File: src/rtl/dram_cmd_sched_if.sv
// dram_cmd_sched_if: command intake (valid/ready) and DRAM four-phase handshake bundle
interface dram_cmd_sched_if #(
  parameter int NUM_OF_BANKS = 8,
  parameter int NUM_OF_ROWS  = 128,
  parameter int NUM_OF_COLS  = 8
);
  localparam int BW = NUM_OF_BANKS > 1 ? $clog2(NUM_OF_BANKS) : 1;
  localparam int RW = NUM_OF_ROWS > 1 ? $clog2(NUM_OF_ROWS) : 1;
  localparam int CW = NUM_OF_COLS > 1 ? $clog2(NUM_OF_COLS) : 1;
  logic                    in_valid;
  logic                    in_ready;
  logic [1:0]              in_cmd;
  logic [BW-1:0]           in_bank;
  logic [RW-1:0]           in_row;
  logic [CW-1:0]           in_col;
  logic                    cmd_req;
  logic [1:0]              cmd;
  logic [NUM_OF_BANKS-1:0] bank_sel;
  logic [NUM_OF_ROWS-1:0]  row_sel;
  logic [NUM_OF_COLS-1:0]  col_sel;
  logic                    cmd_ack;
  logic                    cmd_done;
  logic                    cmd_err;
  modport master (
    output in_valid, in_cmd, in_bank, in_row, in_col, cmd_ack,
    input  in_ready, cmd_req, cmd, bank_sel, row_sel, col_sel, cmd_done, cmd_err
  );
  modport slave (
    input  in_valid, in_cmd, in_bank, in_row, in_col, cmd_ack,
    output in_ready, cmd_req, cmd, bank_sel, row_sel, col_sel, cmd_done, cmd_err
  );
endinterface

File: src/rtl/dram_cmd_sched.sv
// dram_cmd_sched: one-at-a-time DRAM command issue with tRCD/tRP/tRAS spacing and handshake timeout
// Optional per-bank open-row checking under `CMD_SCHED_BANK_CHECK_EN.
module dram_cmd_sched #(
  parameter int NUM_OF_BANKS = 8,
  parameter int NUM_OF_ROWS  = 128,
  parameter int NUM_OF_COLS  = 8,
  parameter int T_RCD        = 3,
  parameter int T_RP         = 3,
  parameter int T_RAS        = 6,
  parameter int HS_TIMEOUT   = 15
) (
  input logic             clk,
  input logic             rst_b,
  dram_cmd_sched_if.slave bus
);
  localparam int BW = NUM_OF_BANKS > 1 ? $clog2(NUM_OF_BANKS) : 1;
  localparam int RW = NUM_OF_ROWS > 1 ? $clog2(NUM_OF_ROWS) : 1;
  localparam int CW = NUM_OF_COLS > 1 ? $clog2(NUM_OF_COLS) : 1;
  localparam logic [7:0] RCD = 8'(T_RCD);
  localparam logic [7:0] RP  = 8'(T_RP);
  localparam logic [7:0] RAS = 8'(T_RAS);
  localparam logic [7:0] HST = 8'(HS_TIMEOUT - 1);
  localparam logic [1:0] ACT = 2'b00;
  localparam logic [1:0] PRE = 2'b11;
  typedef enum logic [1:0] {IDLE, WAIT, REQ, RELEASE} state_t;
  state_t        state;
  logic [1:0]    lat_cmd;
  logic [BW-1:0] lat_bank;
  logic [RW-1:0] lat_row;
  logic [CW-1:0] lat_col;
  logic [7:0]    act_cnt, pre_cnt, hs_cnt;
  logic          timing_ok, bank_bad, done_evt;
  always_comb timing_ok = lat_cmd == ACT ? pre_cnt >= RP : lat_cmd == PRE ? act_cnt >= RAS : act_cnt >= RCD;
  always_comb done_evt = state == RELEASE && !bus.cmd_ack;
`ifdef CMD_SCHED_BANK_CHECK_EN
  logic [NUM_OF_BANKS-1:0] open_flag;
  logic [RW-1:0]           open_row [NUM_OF_BANKS];
  always_comb bank_bad = bus.in_cmd == ACT ? open_flag[bus.in_bank] :
                         bus.in_cmd != PRE && (!open_flag[bus.in_bank] || open_row[bus.in_bank] != bus.in_row);
  always_ff @(posedge clk or negedge rst_b)
    if (!rst_b) open_flag <= '0;
    else if (done_evt && (lat_cmd == ACT || lat_cmd == PRE)) open_flag[lat_bank] <= lat_cmd == ACT;
  always_ff @(posedge clk)
    if (done_evt && lat_cmd == ACT) open_row[lat_bank] <= lat_row;
`else
  always_comb bank_bad = 1'b0;
`endif
  always_ff @(posedge clk or negedge rst_b) begin
    if (!rst_b) begin
      state        <= IDLE;
      bus.in_ready <= 1'b1;
      bus.cmd_req  <= 1'b0;
      bus.cmd      <= '0;
      bus.bank_sel <= '0;
      bus.row_sel  <= '0;
      bus.col_sel  <= '0;
      bus.cmd_done <= 1'b0;
      bus.cmd_err  <= 1'b0;
      lat_cmd      <= '0;
      lat_bank     <= '0;
      lat_row      <= '0;
      lat_col      <= '0;
      act_cnt      <= 8'hff;
      pre_cnt      <= 8'hff;
      hs_cnt       <= '0;
    end else begin
      bus.cmd_done <= 1'b0;
      bus.cmd_err  <= 1'b0;
      act_cnt      <= act_cnt + {7'd0, act_cnt != 8'hff};
      pre_cnt      <= pre_cnt + {7'd0, pre_cnt != 8'hff};
      hs_cnt       <= hs_cnt + 8'd1;
      case (state)
        IDLE: begin
          bus.in_ready <= 1'b1;
          if (bus.in_ready && bus.in_valid) begin
            lat_cmd      <= bus.in_cmd;
            lat_bank     <= bus.in_bank;
            lat_row      <= bus.in_row;
            lat_col      <= bus.in_col;
            bus.in_ready <= 1'b0;
            bus.cmd_err  <= bank_bad;
            state        <= bank_bad ? IDLE : WAIT;
          end
        end
        WAIT: if (timing_ok) begin
          state        <= REQ;
          bus.cmd_req  <= 1'b1;
          hs_cnt       <= '0;
          bus.cmd      <= lat_cmd;
          bus.bank_sel <= NUM_OF_BANKS'(1) << lat_bank;
          bus.row_sel  <= NUM_OF_ROWS'(1) << lat_row;
          bus.col_sel  <= NUM_OF_COLS'(1) << lat_col;
        end
        REQ: begin
          if (bus.cmd_ack) begin
            state       <= RELEASE;
            bus.cmd_req <= 1'b0;
            hs_cnt      <= '0;
          end else if (hs_cnt == HST) begin
            state        <= IDLE;
            bus.cmd_req  <= 1'b0;
            bus.cmd_err  <= 1'b1;
            bus.cmd      <= '0;
            bus.bank_sel <= '0;
            bus.row_sel  <= '0;
            bus.col_sel  <= '0;
          end
        end
        default: begin
          if (!bus.cmd_ack || hs_cnt == HST) begin
            state        <= IDLE;
            bus.cmd_done <= !bus.cmd_ack;
            bus.cmd_err  <= bus.cmd_ack;
            bus.cmd      <= '0;
            bus.bank_sel <= '0;
            bus.row_sel  <= '0;
            bus.col_sel  <= '0;
          end
          if (!bus.cmd_ack && lat_cmd == ACT) act_cnt <= '0;
          if (!bus.cmd_ack && lat_cmd == PRE) pre_cnt <= '0;
        end
      endcase
    end
  end
endmodule

File: src/flat_wrapper.sv
// flat-port wrapper written by rule: the top's interface ports become plain ports
module dram_cmd_sched_flat 
#(
  parameter int NUM_OF_BANKS = 8,
  parameter int NUM_OF_ROWS  = 128,
  parameter int NUM_OF_COLS  = 8,
  parameter int T_RCD        = 3,
  parameter int T_RP         = 3,
  parameter int T_RAS        = 6,
  parameter int HS_TIMEOUT   = 15
)
  (clk, rst_b, bus_in_valid, bus_in_cmd, bus_in_bank, bus_in_row, bus_in_col, bus_cmd_ack, bus_in_ready, bus_cmd_req, bus_cmd, bus_bank_sel, bus_row_sel, bus_col_sel, bus_cmd_done, bus_cmd_err);
  dram_cmd_sched_if #(.NUM_OF_BANKS(NUM_OF_BANKS), .NUM_OF_ROWS(NUM_OF_ROWS), .NUM_OF_COLS(NUM_OF_COLS)) bus_i ();
  input logic clk;
  input logic rst_b;
  input wire logic [$bits(bus_i.in_valid)-1:0] bus_in_valid;
  input wire logic [$bits(bus_i.in_cmd)-1:0] bus_in_cmd;
  input wire logic [$bits(bus_i.in_bank)-1:0] bus_in_bank;
  input wire logic [$bits(bus_i.in_row)-1:0] bus_in_row;
  input wire logic [$bits(bus_i.in_col)-1:0] bus_in_col;
  input wire logic [$bits(bus_i.cmd_ack)-1:0] bus_cmd_ack;
  output wire logic [$bits(bus_i.in_ready)-1:0] bus_in_ready;
  output wire logic [$bits(bus_i.cmd_req)-1:0] bus_cmd_req;
  output wire logic [$bits(bus_i.cmd)-1:0] bus_cmd;
  output wire logic [$bits(bus_i.bank_sel)-1:0] bus_bank_sel;
  output wire logic [$bits(bus_i.row_sel)-1:0] bus_row_sel;
  output wire logic [$bits(bus_i.col_sel)-1:0] bus_col_sel;
  output wire logic [$bits(bus_i.cmd_done)-1:0] bus_cmd_done;
  output wire logic [$bits(bus_i.cmd_err)-1:0] bus_cmd_err;
  assign bus_i.in_valid = bus_in_valid;
  assign bus_i.in_cmd = bus_in_cmd;
  assign bus_i.in_bank = bus_in_bank;
  assign bus_i.in_row = bus_in_row;
  assign bus_i.in_col = bus_in_col;
  assign bus_i.cmd_ack = bus_cmd_ack;
  assign bus_in_ready = bus_i.in_ready;
  assign bus_cmd_req = bus_i.cmd_req;
  assign bus_cmd = bus_i.cmd;
  assign bus_bank_sel = bus_i.bank_sel;
  assign bus_row_sel = bus_i.row_sel;
  assign bus_col_sel = bus_i.col_sel;
  assign bus_cmd_done = bus_i.cmd_done;
  assign bus_cmd_err = bus_i.cmd_err;
  dram_cmd_sched #(.NUM_OF_BANKS(NUM_OF_BANKS), .NUM_OF_ROWS(NUM_OF_ROWS), .NUM_OF_COLS(NUM_OF_COLS), .T_RCD(T_RCD), .T_RP(T_RP), .T_RAS(T_RAS), .HS_TIMEOUT(HS_TIMEOUT)) u_core (.clk(clk), .rst_b(rst_b), .bus(bus_i));
endmodule
File: config.mk
export PLATFORM = ihp-sg13g2
export DESIGN_NAME = dram_cmd_sched_flat
export DESIGN_NICKNAME = d
export VERILOG_FILES = /design/src/rtl/dram_cmd_sched_if.sv /design/src/rtl/dram_cmd_sched.sv /design/src/flat_wrapper.sv
export SDC_FILE = /design/constraint.sdc
export NUM_CORES = 1
export LEC_CHECK = 0
export BUFFER_PORTS_ARGS = -buffer_cell sg13g2_buf_2
export CORE_ASPECT_RATIO = 1.5
export CORE_UTILIZATION = 47
export DETAILED_ROUTE_END_ITERATION = 7
export PLACE_DENSITY = 0.71
export SLEW_MARGIN = 20
export SYNTH_ARGS = -nofsm -noshare
export SYNTH_HDL_FRONTEND = slang
export SYNTH_SLANG_ARGS = --single-unit
File: constraint.sdc
create_clock -name clk -period 2 [get_ports clk]
set_input_delay 0.4 -clock clk [delete_from_list [all_inputs] [get_ports clk]]
set_output_delay 0.4 -clock clk [all_outputs]
set_load 0.02 [all_outputs]
* Word-level counts from Yosys, hierarchy flattened
Index checks and enable logic that the tools add are counted.
Storage, ports and cells: bits in registers 191, input port bits 19, logic and storage cells 94
Operators by class: add/subtract/negate cells 3, $lt $le $gt $ge 3, equal/unequal tests 11, shifts and indexed selects 3, muxes and demuxes 41, bitwise operators 1, reductions and logical operators 16
Operator list (number):
- $mux 128 | 4
- $pmux 128 s3 | 1
- $shl 1x7->128 const A | 1
- $mux 8 | 11
- $pmux 8 s3 | 2
- $add 8x1->8 | 2
- $ge 8x2->1 const B | 2
- $ne 8x8->1 const B | 2
- $pmux 8 s2 | 1
- $shl 1x3->8 const A | 2
- $mux 2 | 7
- $pmux 2 s3 | 2
- $mux 1 | 11
- $add 8x1->8 const B | 1
- $eq 8x4->1 const B | 1
- $ge 8x3->1 const B | 1
- $ne 2x1->1 const B | 3
- $reduce_and 5->1 | 1
- $eq 2x2->1 const B | 2
- $logic_not 2->1 | 2
- $pmux 1 s2 | 2
- $reduce_and 4->1 | 1
- $reduce_bool 4->1 | 1
- $logic_and 1x1->1 | 3
- other kinds (12) | 12

* Logic depth before layout (Yosys ltp)
Gate-level depths: netlist of the first run.
depth after elaboration 5, gate-level depth with buffers 10

* Least setup slack after synthesis of the first run
Ideal clock, no wire load.
path kind input-to-reg, start point input port bus_cmd_ack, end point register u_core.bus.bank_sel[2] (netlist name), library setup time 117 ps, arrival time 1279 ps, path slack 604 ps, stages 10, cell sequence buf_1 -> nor2b_1 -> nand4_1 -> nand3_1 -> o21ai_1 -> buf_2 -> buf_16 -> buf_8 -> nor4_1 -> a21o_1
Between the ends: word-level cells in the longest chain between the ends 4
RTL lines:
- start: declaration | line flat_wrapper.sv:21 | input wire logic [$bits(bus_i.cmd_ack)-1:0] bus_cmd_ack;
- $logic_not 1->1
- $logic_or 1x1->1 | line dram_cmd_sched.sv:110 | if (!bus.cmd_ack || hs_cnt == HST) begin
- $reduce_bool 3->1 (no source line)
- $reduce_and 5->1 (no source line) *
Every way passes the cells marked *; elsewhere a longest branch is shown, timed or not. A chain may end at the register's enable or synchronous reset.

* Final worst setup path of the first run
start point register u_core.state[0], end point register u_core.bus.row_sel[2] (netlist name)
Between the ends: word-level cells in the longest chain between the ends 3
RTL lines:
- start: declaration | line dram_cmd_sched.sv:26 | state_t state;
- start signal: assignment | line dram_cmd_sched.sv:82 | state <= bank_bad ? IDLE : WAIT;
- $eq 2x1->1, or another cell as far along | line dram_cmd_sched.sv:72 | case (state)
- $ne 2x1->1 (no source line), or another cell as far along
- $reduce_and 5->1 (no source line)
Parallel ways exist; a longest one is shown, timed or not.

==> results.txt, run 1 <==
Sequential area share after synthesis: 59.0%
Vias in the first global route: 6716
Pins over their fanout limit: 1
CP Max Fanout: 8
Mapped Area: 15900 um2
CTS tree: built
Top_reg_cell synth: dfrbpq_1
Global-route wire length before repair: 48300 um
Slowest stage delay, CP: 0.32 ns
Most used cell, CP: buf_1
H-tree depth: 5
Final Hold Vio Count: 0
Largest net degree at the start of global routing: 17
CTS root buf: buf_8
Clock transition at the registers of the reported paths: 0.03 ns
Int Power: 9000 uW
Longest Clk Path Bufs: 3
Avg WL per Cell: 29.8 um
Library cells used by synthesis: 31
Crit-path cells: buf_1, inv_1, nor2_2, nand3_1, buf_1, nor3_1, a21o_1
Worst slew margin: 85.1%
Total track usage: 8.80%
Inserted Clock Buffers: 49
Leakage Power: 1.04 uW
Final setup TNS: 0 ns
Slew Viols, Final: 0
Layout area overhead: 17.4%
Syn nets: 810
Area contributors post-synth: dfrbpq_1 (59%), a21o_1 (8.8%), nor3_1 (6.3%)
Crit path capture type: flop
Post-CTS Resized: 0
Detailed Route Iter0 Violations: 460
Inserted Diodes: 0
Initial antenna violation count: 0
Post-synth top area cell: dfrbpq_1
Vias/cell: 6.28
# rows: 59
Least-Margin Pin Slew: 0.374 ns
Compound-Gate Fraction of Synth Area: 12.1%
Synth top area share: 59.0%
Grt ovf: 0
Port Buffers: 168
FMAX: 601 MHz
PwrDens: 631 nW/um2
Area of the die: 48100 um2
Period Utilization, post-route: 83.2%
Switching Fraction: 23.4%
Crit path launch type: flop
Post-synthesis cell count: 791
Max stage delay cell, worst path: nand3_1
Initial Util: 47.5%
Peak supply drop: 0.00966 V
Comb pwr share: 17.8%
DIE WIDTH: 185 um
Max-cap violations: 0
Sink Count: 191
Tightest Hold Check Type: primary input to flop
Minimum clock period: 1.66 ns
Final WL: 31600 um
RSZ-0062 raised after global routing: false
Main combinational cell family by area after synthesis: simple AND/OR/NAND/NOR gates
Net switching power figure: 2750 uW
Failing checks: fanout limit
Commonest cells post-synth: dfrbpq_1 (191), nor3_1 (111), a21o_1 (110)
CP Data Required Time: 2.25 ns
Post-synthesis mux area share: 2.06%
Crit path max-delay family: simple AND/OR/NAND/NOR gates
WP data arrival: 1.91 ns
Design area: 18600 um2
Core Util, Final: 55.8%
XOR/XNOR Fraction of Synth Area: 1.10%
Post-detailed-route count of antenna-violating nets: 0
Area after DPL: 17100 um2
Drt drc: 0
Final nets: 1083
Die Span Y: 260 um
Simple-gate share of the synthesized area: 17.8%
GPL Wtd Cong: 0.503
Seq pwr share: 52.4%
CP bufs+invs: 3
Status: finished with violations
Post-CTS Setup Bufs: 0
Tapcells: 0
Post-synthesis register bit count: 191
Top Ports: 169
Dpl hpwl: 24900 um
Avg Inst Size Synth: 20.1 um2
Most common cell in the netlist: dfrbpq_1
Clock Latency Late Sink: 0.37 ns
First-pass iteration count of the detailed router: 5
Hold buffers post-CTS: 0
Ratio of cells with drive above 1 in the final layout: 21.7%
CP Class: flop to flop
Layout Skew: 0.00752 ns
Clock Power Share: 29.8%
Yosys warnings: 1
Core ar.: 33400 um2
Routed via count: 6671
Setup Viol. Count Final: 0
[cell type report]
cell class              count  area (um2)
clock buffers              49        1500
inverters                   7        38.1
multi-input cells         526        5240
repair buffers            289        2480
clock inverters             1        5.44
flip-flops and latches    191        9360
fillers                  1779       14800
[power groups by stage]
stage | Combinational (uW) | Sequential, uW | Clock (uW)
floorplan | 2050 | 6150 | 0
global placement | 2050 | 6200 | 0
detailed placement | 2090 | 6210 | 0
CTS | 2100 | 6160 | 3550
global route | 2330 | 6220 | 3700
finish | 2090 | 6160 | 3500
[placed cells by master (no fill, tap or decap), types with 4 or more instances in the layout]
| master | netlist | routed |
|---|---|---|
| o21ai_1 | 51 | 51 |
| nand2_1 | 100 | 100 |
| and3_1 | 4 | 4 |
| buf_8 | 25 | 37 |
| nor3_1 | 111 | 111 |
| nor2b_1 | 11 | 11 |
| mux2_1 | 18 | 18 |
| inv_1 | 7 | 8 |
| buf_2 | 8 | 173 |
| dfrbpq_1 | 191 | 191 |
| nor2_1 | 30 | 30 |
| a21o_1 | 110 | 110 |
| nand3_1 | 18 | 18 |
| xnor2_1 | 4 | 4 |
| nand4_1 | 4 | 4 |
| or2_1 | 5 | 5 |
| and2_1 | 8 | 8 |
| buf_1 | 23 | 111 |
| nor4_1 | 12 | 12 |
| xor2_1 | 8 | 8 |
| nand2b_1 | 18 | 18 |
| buf_16 | 8 | 16 |
[through the flow]
step | setup WS [ns] | total power, uW | instances | hold slack, ns
global route | 0.195 | 12200 | 1063 | 0.191
finish | 0.336 | 11800 | 1063 | 0.222
detailed placement | 0.335 | 8290 | 1013 | 0.276
global placement | 0.335 | 8250 | 1013 | 0.272
CTS | 0.318 | 11800 | 1063 | 0.197
floorplan | 0.604 | 8200 | 791 | 0.285
[flip-flops by register name, indices dropped and copies added, names as in the netlist, 2 cells and up]
signal               count
u_core.act_cnt           8
u_core.bus.bank_sel      8
u_core.bus.cmd           2
u_core.bus.col_sel       8
u_core.bus.row_sel     128
u_core.hs_cnt            8
u_core.lat_bank          3
u_core.lat_cmd           2
u_core.lat_col           3
u_core.lat_row           7
u_core.pre_cnt           8
u_core.state             2
[path summary, 6_finish.rpt]
check,depth (start not counted),from,end,slack [ns]
hold / removal,2,bus_in_bank[2],u_core.lat_bank[2]$_DFFE_PN0P_,0.22
max in group asynchronous,4,rst_b,u_core.bus.row_sel[18]$_DFFE_PN0P_,1.05
setup / recovery,7,u_core.state[0]$_DFFE_PN0P_,u_core.bus.row_sel[2]$_DFFE_PN0P_,0.34
hold reg to reg,2,u_core.bus.row_sel[65]$_DFFE_PN0P_,u_core.bus.row_sel[65]$_DFFE_PN0P_,0.28
min in group asynchronous,1,rst_b,u_core.hs_cnt[5]$_DFF_PN0_,0.31
setup reg to reg,7,u_core.state[0]$_DFFE_PN0P_,u_core.bus.row_sel[2]$_DFFE_PN0P_,0.34
[cell families after synthesis]
logic type,Yosys count
AOI/OAI and AO/OA,167
and+or+nand+nor,329
muxes,18
buffers and inverters,74
xor gates and xnor gates,12
DFF,191
[layer usage]
metal	wire [um]	vias up	track usage, %
Metal5	0	-	0
Metal4	1050	0	0.207
Metal3	12800	145	12.4
Metal2	17800	3083	23.6
Metal1	-	3443	-
[worst reg2reg max path, stage by stage, from the launching register on]
cell	delay (ns)
dfrbpq_1	0.19
buf_1	0.18
inv_1	0.15
nor2_2	0.22
nand3_1	0.32
buf_1	0.22
nor3_1	0.16
a21o_1	0.11
Note: power is estimated with default switching activity, not from simulation.
==> run 2, diff against run 1 <==
==> constraint.sdc (replaced) <==
create_clock -name clk -period 1.6 [get_ports clk]
set_input_delay 0.32 -clock clk [delete_from_list [all_inputs] [get_ports clk]]
set_output_delay 0.32 -clock clk [all_outputs]
set_load 0.02 [all_outputs]
==> run 2 against run 1 <==
The run still ends with fanout limit unresolved. Critical path depth grew 4. Power grew 29%. Core utilization grew 1.6 points. Clock skew is essentially flat. Count of clock-buffer cells in the layout is the same. Non-clock buffer count grew 25. Combinational power grew 47%. Register-to-register slack lost 0.29 ns. Highest routed layer unchanged.
==> results.txt, run 2 (synthesized netlist as in run 1, its figures left out) <==
Status: finished with violations (unchanged)
Failing checks: fanout limit (unchanged)
Inserted Diodes: 0 (unchanged)
Detailed Route Iter0 Violations: 417 (was 460)
GR Metal4 Demand/Resource: 0% (was 0.207%)
CTS tree: built (unchanged)
Die Span Y: 260 um (unchanged)
Tapcells: 0 (unchanged)
Max-cap violations: 0 (unchanged)
Port Buffers: 168 (unchanged)
CP Max Fanout: 8 (unchanged)
# rows: 59 (unchanged)
Crit path launch type: flop (unchanged)
Final Hold Vio Count: 0 (unchanged)
Ratio of cells with drive above 1 in the final layout: 25.3% (was 21.7%)
Routed via count: 6709 (was 6671)
Max FFs per register: 128 (unchanged)
Layout area overhead: 20.7% (was 17.4%)
Longest Clk Path Bufs: 3 (unchanged)
CP Data Required Time: 1.85 ns (was 2.25 ns)
Slew Viols, Final: 0 (unchanged)
Non-Filler Instances: 1088 (was 1063)
GRT Metal2 Usage: 22.9% (was 23.6%)
Most frequent cells in the layout: buf_2 (194), dfrbpq_1 (189), nor3_1 (110), a21o_1 (110), nand2_1 (100) (was dfrbpq_1 (191), buf_2 (173), nor3_1 (111), buf_1 (111), a21o_1 (110))
Initial antenna violation count: 0 (unchanged)
Grt peak-use layer: Metal2 (unchanged)
CTS root buf: buf_8 (unchanged)
Drt drc: 0 (unchanged)
Least-Margin Pin Slew: 0.350 ns (was 0.374 ns)
Largest net degree at the start of global routing: 17 (unchanged)
Vias in the first global route: 6810 (was 6716)
Layout Skew: 0.00765 ns (was 0.00752 ns)
Peak supply drop: 0.0123 V (was 0.00966 V)
FMAX: 643 MHz (was 601 MHz)
Crit path capture type: flop (unchanged)
Leakage Power: 1.03 uW (was 1.04 uW)
Vias/cell: 6.17 (was 6.28)
Final setup TNS: 0 ns (unchanged)
Initial Util: 47.5% (unchanged)
H-tree depth: 5 (unchanged)
Final WL: 31800 um (was 31600 um)
PwrDens: 794 nW/um2 (was 631 nW/um2)
Sink Count: 191 (unchanged)
Final nets: 1108 (was 1083)
Biggest register: u_core.bus.row_sel (unchanged)
WHS: 0.148 ns (was 0.222 ns)
Post-detailed-route count of antenna-violating nets: 0 (unchanged)
Tot Pwr: 15200 uW (was 11800 uW)
Dpl hpwl: 24600 um (was 24900 um)
Area after DPL: 17500 um2 (was 17100 um2)
GPL Wtd Cong: 0.501 (was 0.503)
Design area: 19200 um2 (was 18600 um2)
Tightest Hold Check Type: primary input to flop (unchanged)
WP data arrival: 1.81 ns (was 1.91 ns)
Minimum clock period: 1.56 ns (was 1.66 ns)
CP Class: flop to flop (unchanged)
First-pass iteration count of the detailed router: 4 (was 5)
Global-route wire length before repair: 48100 um (was 48300 um)
Core ar.: 33400 um2 (unchanged)
Total track usage: 8.68% (was 8.80%)
Avg WL per Cell: 29.2 um (was 29.8 um)
Period Utilization, post-route: 97.2% (was 83.2%)
Worst slew margin: 86.0% (was 85.1%)
Fill cell count: 1729 (was 1779)
Clock transition at the registers of the reported paths: 0.03 ns (about the same)
DIE WIDTH: 185 um (unchanged)
Most common cell after layout, fill and taps aside: buf_2 (was dfrbpq_1)
Top Ports: 169 (unchanged)
Area of the die: 48100 um2 (unchanged)
Metal3 usage: 12.7% (was 12.4%)
Clock Latency Late Sink: 0.37 ns (about the same)
Post-Place Cells: 1029 (was 1013)
Setup Viol. Count Final: 0 (unchanged)
Grt ovf: 0 (unchanged)
Inserted Clock Buffers: 49 (unchanged)
Pins over their fanout limit: 1 (unchanged)
-- run 2: cell count changes in the layout (fill, tap and decap cells not counted), moves of 6 or more --
cell / previous run / this run
buf_2: 173 / 194
buf_8: 37 / 47
buf_1: 111 / 97
buf_4: 1 / 7
-- run 2: timing repair --
| item | in CTS | in global routing |
|---|---|---|
| pin swaps | 3 | 4 |
| setup endpoints to repair | 21 | 89 |
| hold endpoints to repair | 0 | 0 |
| hold buffers | 0 | 0 |
| setup buffers | 4 | 5 |
| gates resized for setup | 6 | 27 |
-- run 2: per-stage QoR --
step	setup WS, ns	util [%]
finish	0.0449	57.4
global route	-0.0400	57.4
CTS	0.0194	56.9
detailed placement	-0.103	52.2
global placement	0.0340	52.2
floorplan	0.284	-
-- run 2: routing by layer --
layer | vias up | wire length (um)
Metal1 | 3489 | -
Metal2 | 3094 | 17800
Metal3 | 126 | 13100
Metal4 | 0 | 819
Metal5 | - | 0
-- run 2: path summary, 6_finish.rpt --
path / from / end / slack [ns] / cells past startpoint
max in group asynchronous: rst_b / u_core.bus.col_sel[3]$_DFFE_PN0P_ / 0.87 / 3
setup reg to reg: u_core.lat_cmd[0]$_DFFE_PN0P_ / u_core.bus.row_sel[43]$_DFFE_PN0P_ / 0.04 / 11
hold / removal: bus_in_col[1] / u_core.lat_col[1]$_DFFE_PN0P_ / 0.15 / 2
setup / recovery: u_core.lat_cmd[0]$_DFFE_PN0P_ / u_core.bus.row_sel[43]$_DFFE_PN0P_ / 0.04 / 11
hold reg to reg: u_core.bus.row_sel[92]$_DFFE_PN0P_ / u_core.bus.row_sel[92]$_DFFE_PN0P_ / 0.28 / 2
min in group asynchronous: rst_b / u_core.bus.row_sel[31]$_DFFE_PN0P_ / 0.32 / 2
-- run 2: final cells by class --
type	count	area [um2]	area share (%)
timing repair buffer	314	2990	15.6
multi-input combinational	526	5270	27.5
clock inverter	1	5.44	0.0284
inverter	7	38.1	0.199
clock buffer	49	1500	7.85
sequential	191	9360	48.8
-- run 2: power breakdown --
| part | switching, uW | total, uW | internal (uW) |
|---|---|---|---|
| combinational | 1730 | 3070 | 1350 |
| sequential | 390 | 7700 | 7310 |
| clock | 1470 | 4440 | 2970 |
| total | 3590 | 15200 | 11600 |
-- run 2: worst max-delay path, stage by stage, from the launching register on --
cell      delay [ns]
dfrbpq_2        0.21
or2_1           0.13
nor4_2          0.15
a22oi_1         0.13
o21ai_1         0.19
buf_8           0.13
buf_8           0.07
buf_16          0.07
buf_8           0.07
buf_4           0.10
buf_2           0.09
a21o_1          0.10
